--- config.mk ---
export PLATFORM = ihp-sg13g2
export DESIGN_NAME = dut_result_uart
export DESIGN_NICKNAME = d
export VERILOG_FILES = /design/src/rtl/dut_result_uart.sv
export SDC_FILE = /design/constraint.sdc
export NUM_CORES = 1
export LEC_CHECK = 0
export ABC_AREA = 1
export ABC_CLOCK_PERIOD_IN_PS = 1230
export BUFFER_PORTS_ARGS = -buffer_cell sg13g2_buf_2
export CAP_MARGIN = 25
export CORE_UTILIZATION = 52
export CTS_BUF_LIST = sg13g2_buf_16
export DETAILED_ROUTE_END_ITERATION = 8
export PLACE_DENSITY = 0.83
export SKIP_LAST_GASP = 1
export SYNTH_ARGS = -nofsm -noshare
export SYNTH_HDL_FRONTEND = slang
export SYNTH_SLANG_ARGS = --single-unit
--- constraint.sdc ---
create_clock -name clk -period 1.23 [get_ports clk]
set_clock_uncertainty 0.05 [all_clocks]
set_input_delay 0.0615 -clock clk [delete_from_list [all_inputs] [get_ports clk]]
set_output_delay 0.0615 -clock clk [all_outputs]
set_load 0.02 [all_outputs]
--- src/rtl/dut_result_uart.sv ---
// dut_result_uart: captures the 54-bit Z result of a DSP DUT on a capture
// pulse and streams it to the host as an uppercase ASCII hex line ending in
// CR LF, over an 8N1 UART transmitter.
// Optional feature macro: DUT_RESULT_UART_SEQNUM_EN prefixes each line with a
// two-digit hex sequence number and a space (19 characters per line).
module dut_result_uart #(
    parameter int CLKS_PER_BIT = 104,
    parameter int Z_WIDTH      = 54
) (
    input  logic               clk,
    input  logic               rst,
    input  logic               capture,
    input  logic [Z_WIDTH-1:0] z,
    output logic               uart_tx,
    output logic               busy,
    output logic [7:0]         overrun
);

    localparam int                CNT_W    = $clog2(CLKS_PER_BIT);
    localparam logic [CNT_W-1:0]  CNT_LAST = CNT_W'(CLKS_PER_BIT - 1);

`ifdef DUT_RESULT_UART_SEQNUM_EN
    // Line: 2 sequence digits, space, 14 result digits, CR, LF.
    localparam logic [4:0] LAST_IDX = 5'd18;
    localparam logic [4:0] Z_OFS    = 5'd3;
`else
    // Line: 14 result digits, CR, LF.
    localparam logic [4:0] LAST_IDX = 5'd15;
    localparam logic [4:0] Z_OFS    = 5'd0;
`endif

    localparam logic [1:0] S_IDLE  = 2'd0;
    localparam logic [1:0] S_START = 2'd1;
    localparam logic [1:0] S_DATA  = 2'd2;
    localparam logic [1:0] S_STOP  = 2'd3;

    logic [1:0]         r_state;
    logic [CNT_W-1:0]   r_cnt;
    logic [2:0]         r_bit;
    logic [4:0]         r_idx;
    logic [Z_WIDTH-1:0] r_zl;
    logic               r_tx;
    logic [7:0]         r_ovr;

    logic               w_accept;
    logic               w_drop;
    logic               w_bit_end;
    logic [55:0]        w_zext;
    logic [4:0]         w_dig;
    logic [3:0]         w_nib;
    logic [7:0]         w_char;

`ifdef DUT_RESULT_UART_SEQNUM_EN
    logic [7:0]         r_seq;
    logic [7:0]         r_seq_l;
`endif

    // Map a nibble to its uppercase ASCII hex digit.
    function automatic logic [7:0] hex_ascii(input logic [3:0] n);
        return (n < 4'd10) ? (8'h30 + {4'h0, n}) : (8'h37 + {4'h0, n});
    endfunction

    assign w_accept  = capture && (r_state == S_IDLE);
    assign w_drop    = capture && (r_state != S_IDLE);
    assign w_bit_end = (r_cnt == CNT_LAST);
    assign w_zext    = 56'(r_zl);
    // Digit position within the result field; wraps out of range for prefix chars.
    assign w_dig     = r_idx - Z_OFS;

    // Character byte for the current line position, derived from the shadow register.
    always_comb begin
        // NOTE: every combinational output gets a default first so no path leaves it unassigned (no latch).
        w_nib = 4'h0;
        for (int i = 0; i < 14; i++) begin
            if (w_dig == 5'(i)) w_nib = w_zext[4*(13-i) +: 4];
        end
        w_char = hex_ascii(w_nib);
        if (r_idx == LAST_IDX - 5'd1) begin
            w_char = 8'h0D;
        end else if (r_idx == LAST_IDX) begin
            w_char = 8'h0A;
        end
`ifdef DUT_RESULT_UART_SEQNUM_EN
        if (r_idx == 5'd0) begin
            w_char = hex_ascii(r_seq_l[7:4]);
        end else if (r_idx == 5'd1) begin
            w_char = hex_ascii(r_seq_l[3:0]);
        end else if (r_idx == 5'd2) begin
            w_char = 8'h20;
        end
`endif
    end

    // Shadow copy of z taken on an accepted capture; held for the whole frame.
    always_ff @(posedge clk) begin
        // NOTE: pure data register with no reset; it is only read while busy, after an accept loaded it.
        if (w_accept) r_zl <= z;
    end

    // Frame sequencer: START, 8 DATA bits LSB first, STOP per character, characters back-to-back.
    always_ff @(posedge clk or posedge rst) begin
        // NOTE: sequential state uses non-blocking assignments so every flop samples pre-edge values.
        if (rst) begin
            r_state <= S_IDLE;
            r_cnt   <= '0;
            r_bit   <= '0;
            r_idx   <= '0;
            r_tx    <= 1'b1;
        end else begin
            case (r_state)
                S_IDLE: begin
                    if (w_accept) begin
                        r_state <= S_START;
                        r_cnt   <= '0;
                        r_idx   <= '0;
                        r_tx    <= 1'b0;
                    end
                end
                S_START: begin
                    if (w_bit_end) begin
                        r_cnt   <= '0;
                        r_bit   <= '0;
                        r_tx    <= w_char[0];
                        r_state <= S_DATA;
                    end else begin
                        r_cnt <= r_cnt + CNT_W'(1);
                    end
                end
                S_DATA: begin
                    if (w_bit_end) begin
                        r_cnt <= '0;
                        if (r_bit == 3'd7) begin
                            r_tx    <= 1'b1;
                            r_state <= S_STOP;
                        end else begin
                            r_bit <= r_bit + 3'd1;
                            r_tx  <= w_char[r_bit + 3'd1];
                        end
                    end else begin
                        r_cnt <= r_cnt + CNT_W'(1);
                    end
                end
                S_STOP: begin
                    if (w_bit_end) begin
                        r_cnt <= '0;
                        if (r_idx == LAST_IDX) begin
                            r_tx    <= 1'b1;
                            r_state <= S_IDLE;
                        end else begin
                            r_idx   <= r_idx + 5'd1;
                            r_tx    <= 1'b0;
                            r_state <= S_START;
                        end
                    end else begin
                        r_cnt <= r_cnt + CNT_W'(1);
                    end
                end
                default: r_state <= S_IDLE;
            endcase
        end
    end

    // Saturating count of captures that arrived while a frame was in flight.
    always_ff @(posedge clk or posedge rst) begin
        if (rst) begin
            r_ovr <= '0;
        end else if (w_drop && (r_ovr != 8'hFF)) begin
            r_ovr <= r_ovr + 8'd1;
        end
    end

`ifdef DUT_RESULT_UART_SEQNUM_EN
    // Sequence number: latch the current value for this line, then advance (wraps at 255).
    always_ff @(posedge clk or posedge rst) begin
        if (rst) begin
            r_seq   <= '0;
            r_seq_l <= '0;
        end else if (w_accept) begin
            r_seq_l <= r_seq;
            r_seq   <= r_seq + 8'd1;
        end
    end
`endif

    assign uart_tx = r_tx;
    assign busy    = (r_state != S_IDLE);
    assign overrun = r_ovr;

endmodule
==> out/qor.yml <==
status:
  status: "finished with violations"
  violations: "fanout limit, setup timing"
final_layout:
  final_nets: 747
  drive_gt1_share_pct: 27.3
  diodes: 0
  final_cells: 703
  fin_area_um2: 10900
  layout_commonest_cell: "buf_2"
  layout_common_cells: "buf_2 (82), dfrbpq_1 (71), nand2_1 (58), tiehi (54), dlygate4sd3_1 (52)"
  area_delta_synth_final_pct: 43.9
  nFillCells: 544
placed_design:
  place_congestion: 0.529
  dp_worst_setup_slack_ps: -259
  dp.cells: 606
  io_buffer_count: 66
  placed_cell_area_um2: 8870
  place_hpwl_um: 11400
worst_setup_path:
  cp_common_cell: "nand2_2"
  cp_num_buf_inv: 3
  crit_slowest_cell: "dfrbpq_2"
  path_cells: "buf_8, inv_8, nor3_2, buf_8, nand3_1, nand2_1, nor2_2, nand2_2, nor2_2, nand2_2, nand2_2, nand2b_2, nand3_1, a21oi_2, nand2_2, nand2_2"
  worstSetupPathType: "flop to flop"
  critPathRequiredTime_ps: 1280
  cp_top_family: "simple AND/OR/NAND/NOR gates"
  rrSetupSlack_ps: -240
  worst_ep_arrival_time_ps: 1520
  crit_path_start_kind: "flop"
  crit_path_end_kind: "flop"
  cp_max_fo: 8
  max_stage_delay_ps: 220
sta:
  worstMarginPinSlew_ps: 234
  drv_fanout: 1
  finalCritPeriodShare_pct: 120
  rsz0062_at_grt: "yes"
  maxSlewViolCount: 0
  slew_headroom_pct: 90.6
  fin_crit_ps: 1470
  max_freq_mhz: 680
  finalHoldViolCount: 0
  final.setup.worst_slack_ps: -242
  holdWs_ps: 19.5
  setup_viol: 4
synthesis:
  yosys_warnings: 1
  ys_seq_area_share_pct: 51.9
  synth_cell_types: 32
  synthCells: 443
  syn-cell-area_um2: 7550
  synth-main-ff-cell: "dfrbpq_1"
  ys_ff_latch: 80
  avgSynthCellArea_um2: 17.0
clocking:
  clock_latency_ps: 210
  cts.sinks: 80
  h-tree-depth: 4
  numCtsBuffers: 17
  clk_pin_slew_ps: 20
  cts_root_buf: "buf_16"
  clockBufferDepth: 2
  cts_tree: "built"
detailed_routing:
  drt.antenna.violating_nets: 0
  wl_metal2_um: 9800
  wl_metal4_um: 1160
  via_per_inst: 5.54
  route.detailed.drc: 0
  dr.pass1.iters: 4
  vias: 3898
  wl_per_cell_um: 24.4
  route.metal3.wl_um: 6170
  routed_wl_um: 17100
  first_iter_violations: 250
die:
  initial_utilization_pct: 53.7
  num_tap_cells: 0
  die_h_um: 155
  rows: 31
  core-area_um2: 14100
  ioPinCount: 67
  fp.dieW_um: 155
  dieArea_um2: 24200
global_routing:
  grt.total_usage_pct: 9.84
  grt_pass1_wl_um: 26400
  grt_pass1_vias: 3886
  antenna_found_initial: 0
  gr-total-overflow: 0
  grt_max_degree: 17
power_and_ir_drop:
  seqPwrFrac_pct: 46.7
  netSwitchingFraction_pct: 26.5
  pwr_density_cell_nw_per_um2: 1120
  p_leak_nw: 304
  switching_power_mw: 3.21
  clock_power_share_pct: 24.0
  ir_drop_mv: 27.4
  combPwrFrac_pct: 29.3
  internal_power_mw: 8.93
flow_run:
  maxCapViolCount: 0
worst_hold_path:
  min_path_type: "input port to flop"
sequential cells by signal (all words and copies together) (netlist names):
register  count
overrun       8
r_bit         3
r_cnt         7
r_idx         5
r_state       2
r_zl         54
uart_tx       1
worst register-to-register path: cells and delay by family (launching register included):
kind	cells	stage delay, ps
DFF	1	220
and+or+nand+nor	12	750
AOI/OAI and AO/OA	1	90
buffers and inverters	3	250
power by group through the flow:
stage / registers [mW] / logic, mW / clock network [mW]
after floorplan: 5.48 / 2.20 / 0
after global placement: 5.62 / 2.91 / 0
after detailed placement: 5.66 / 3.03 / 0
after CTS: 5.66 / 3.31 / 2.94
after global routing: 5.79 / 3.87 / 3.04
final: 5.68 / 3.56 / 2.91
cell usage after synthesis, types with 2 or more instances:
cell | count | area [µm²]
dfrbpq_1 | 80 | 3920
nand2_1 | 64 | 464
mux2_1 | 49 | 889
nand3_1 | 47 | 426
inv_1 | 39 | 212
nor2_1 | 38 | 276
nand2_2 | 18 | 196
o21ai_1 | 18 | 163
a21oi_1 | 15 | 136
nor3_1 | 15 | 136
nor2_2 | 7 | 76.2
nor2b_1 | 7 | 63.5
buf_1 | 6 | 43.5
inv_2 | 5 | 36.3
nor3_2 | 4 | 65.3
xnor2_1 | 4 | 58.1
a22oi_1 | 3 | 32.5
buf_4 | 3 | 43.5
nand2b_1 | 3 | 27.2
a21oi_2 | 2 | 29.0
buf_2 | 2 | 18.1
buf_8 | 2 | 47.2
nand2b_2 | 2 | 29.0
nand3b_1 | 2 | 25.4
metrics by stage:
| step | setup TNS, ps | power, mW | util (%) |
|---|---|---|---|
| 2_1_floorplan | -38.5 | 7.67 | - |
| 3_3_place_gp | -185 | 8.53 | 63.0 |
| 3_5_place_dp | -971 | 8.69 | 63.1 |
| 4_1_cts | -619 | 11.9 | 75.8 |
| 5_1_grt | -867 | 12.7 | 77.2 |
| 6_report | -300 | 12.1 | 77.2 |
final timing paths:
path | from | cells past startpoint | end
max | r_idx[1] | 16 | uart_tx
min | z[52] | 2 | r_zl[52]
max reg2reg | r_idx[1] | 16 | uart_tx
min reg2reg | overrun[5] | 1 | overrun[5]
max in group asynchronous | rst | 3 | r_idx[3]
min in group asynchronous | rst | 2 | r_bit[2]
layer usage:
layer | vias up | global-route usage (%) | share of wire [%]
Metal1 | 1981 | - | -
Metal5 | - | 0 | 0
Metal4 | 0 | 0 | 6.8
Metal2 | 1764 | 28.1 | 57
Metal3 | 153 | 13.0 | 36
timing repair:
item | in CTS | in global routing
hold endpoints to repair | 49 | 3
setup buffers | 8 | 8
resized for setup | 15 | 34
pin swaps | 9 | 17
endpoints found under the setup margin | 15 | 34
hold buffers | 49 | 3
cell families after synthesis:
kind of cell    Yosys count  share of synthesized area (%)
xor+xnor                  5                          0.962
flops                    80                           51.9
compound gates           39                           4.95
buf+inv                  60                           6.30
other cells               1                         0.0962
mux                      49                           11.8
simple gates            209                           24.0
area by class of cell:
type                            count  area (µm²)  area share [%]
Clock buffer                       17         771            7.10
Multi-Input combinational cell    302        3270            30.1
Clock inverter                     15        81.6           0.752
Timing Repair Buffer              189        2120            19.5
Inverter                           46         290            2.67
Sequential cell                    80        3940            36.2
Tie cell                           54         392            3.61
No activity file was read; power rests on OpenSTA's default activity.
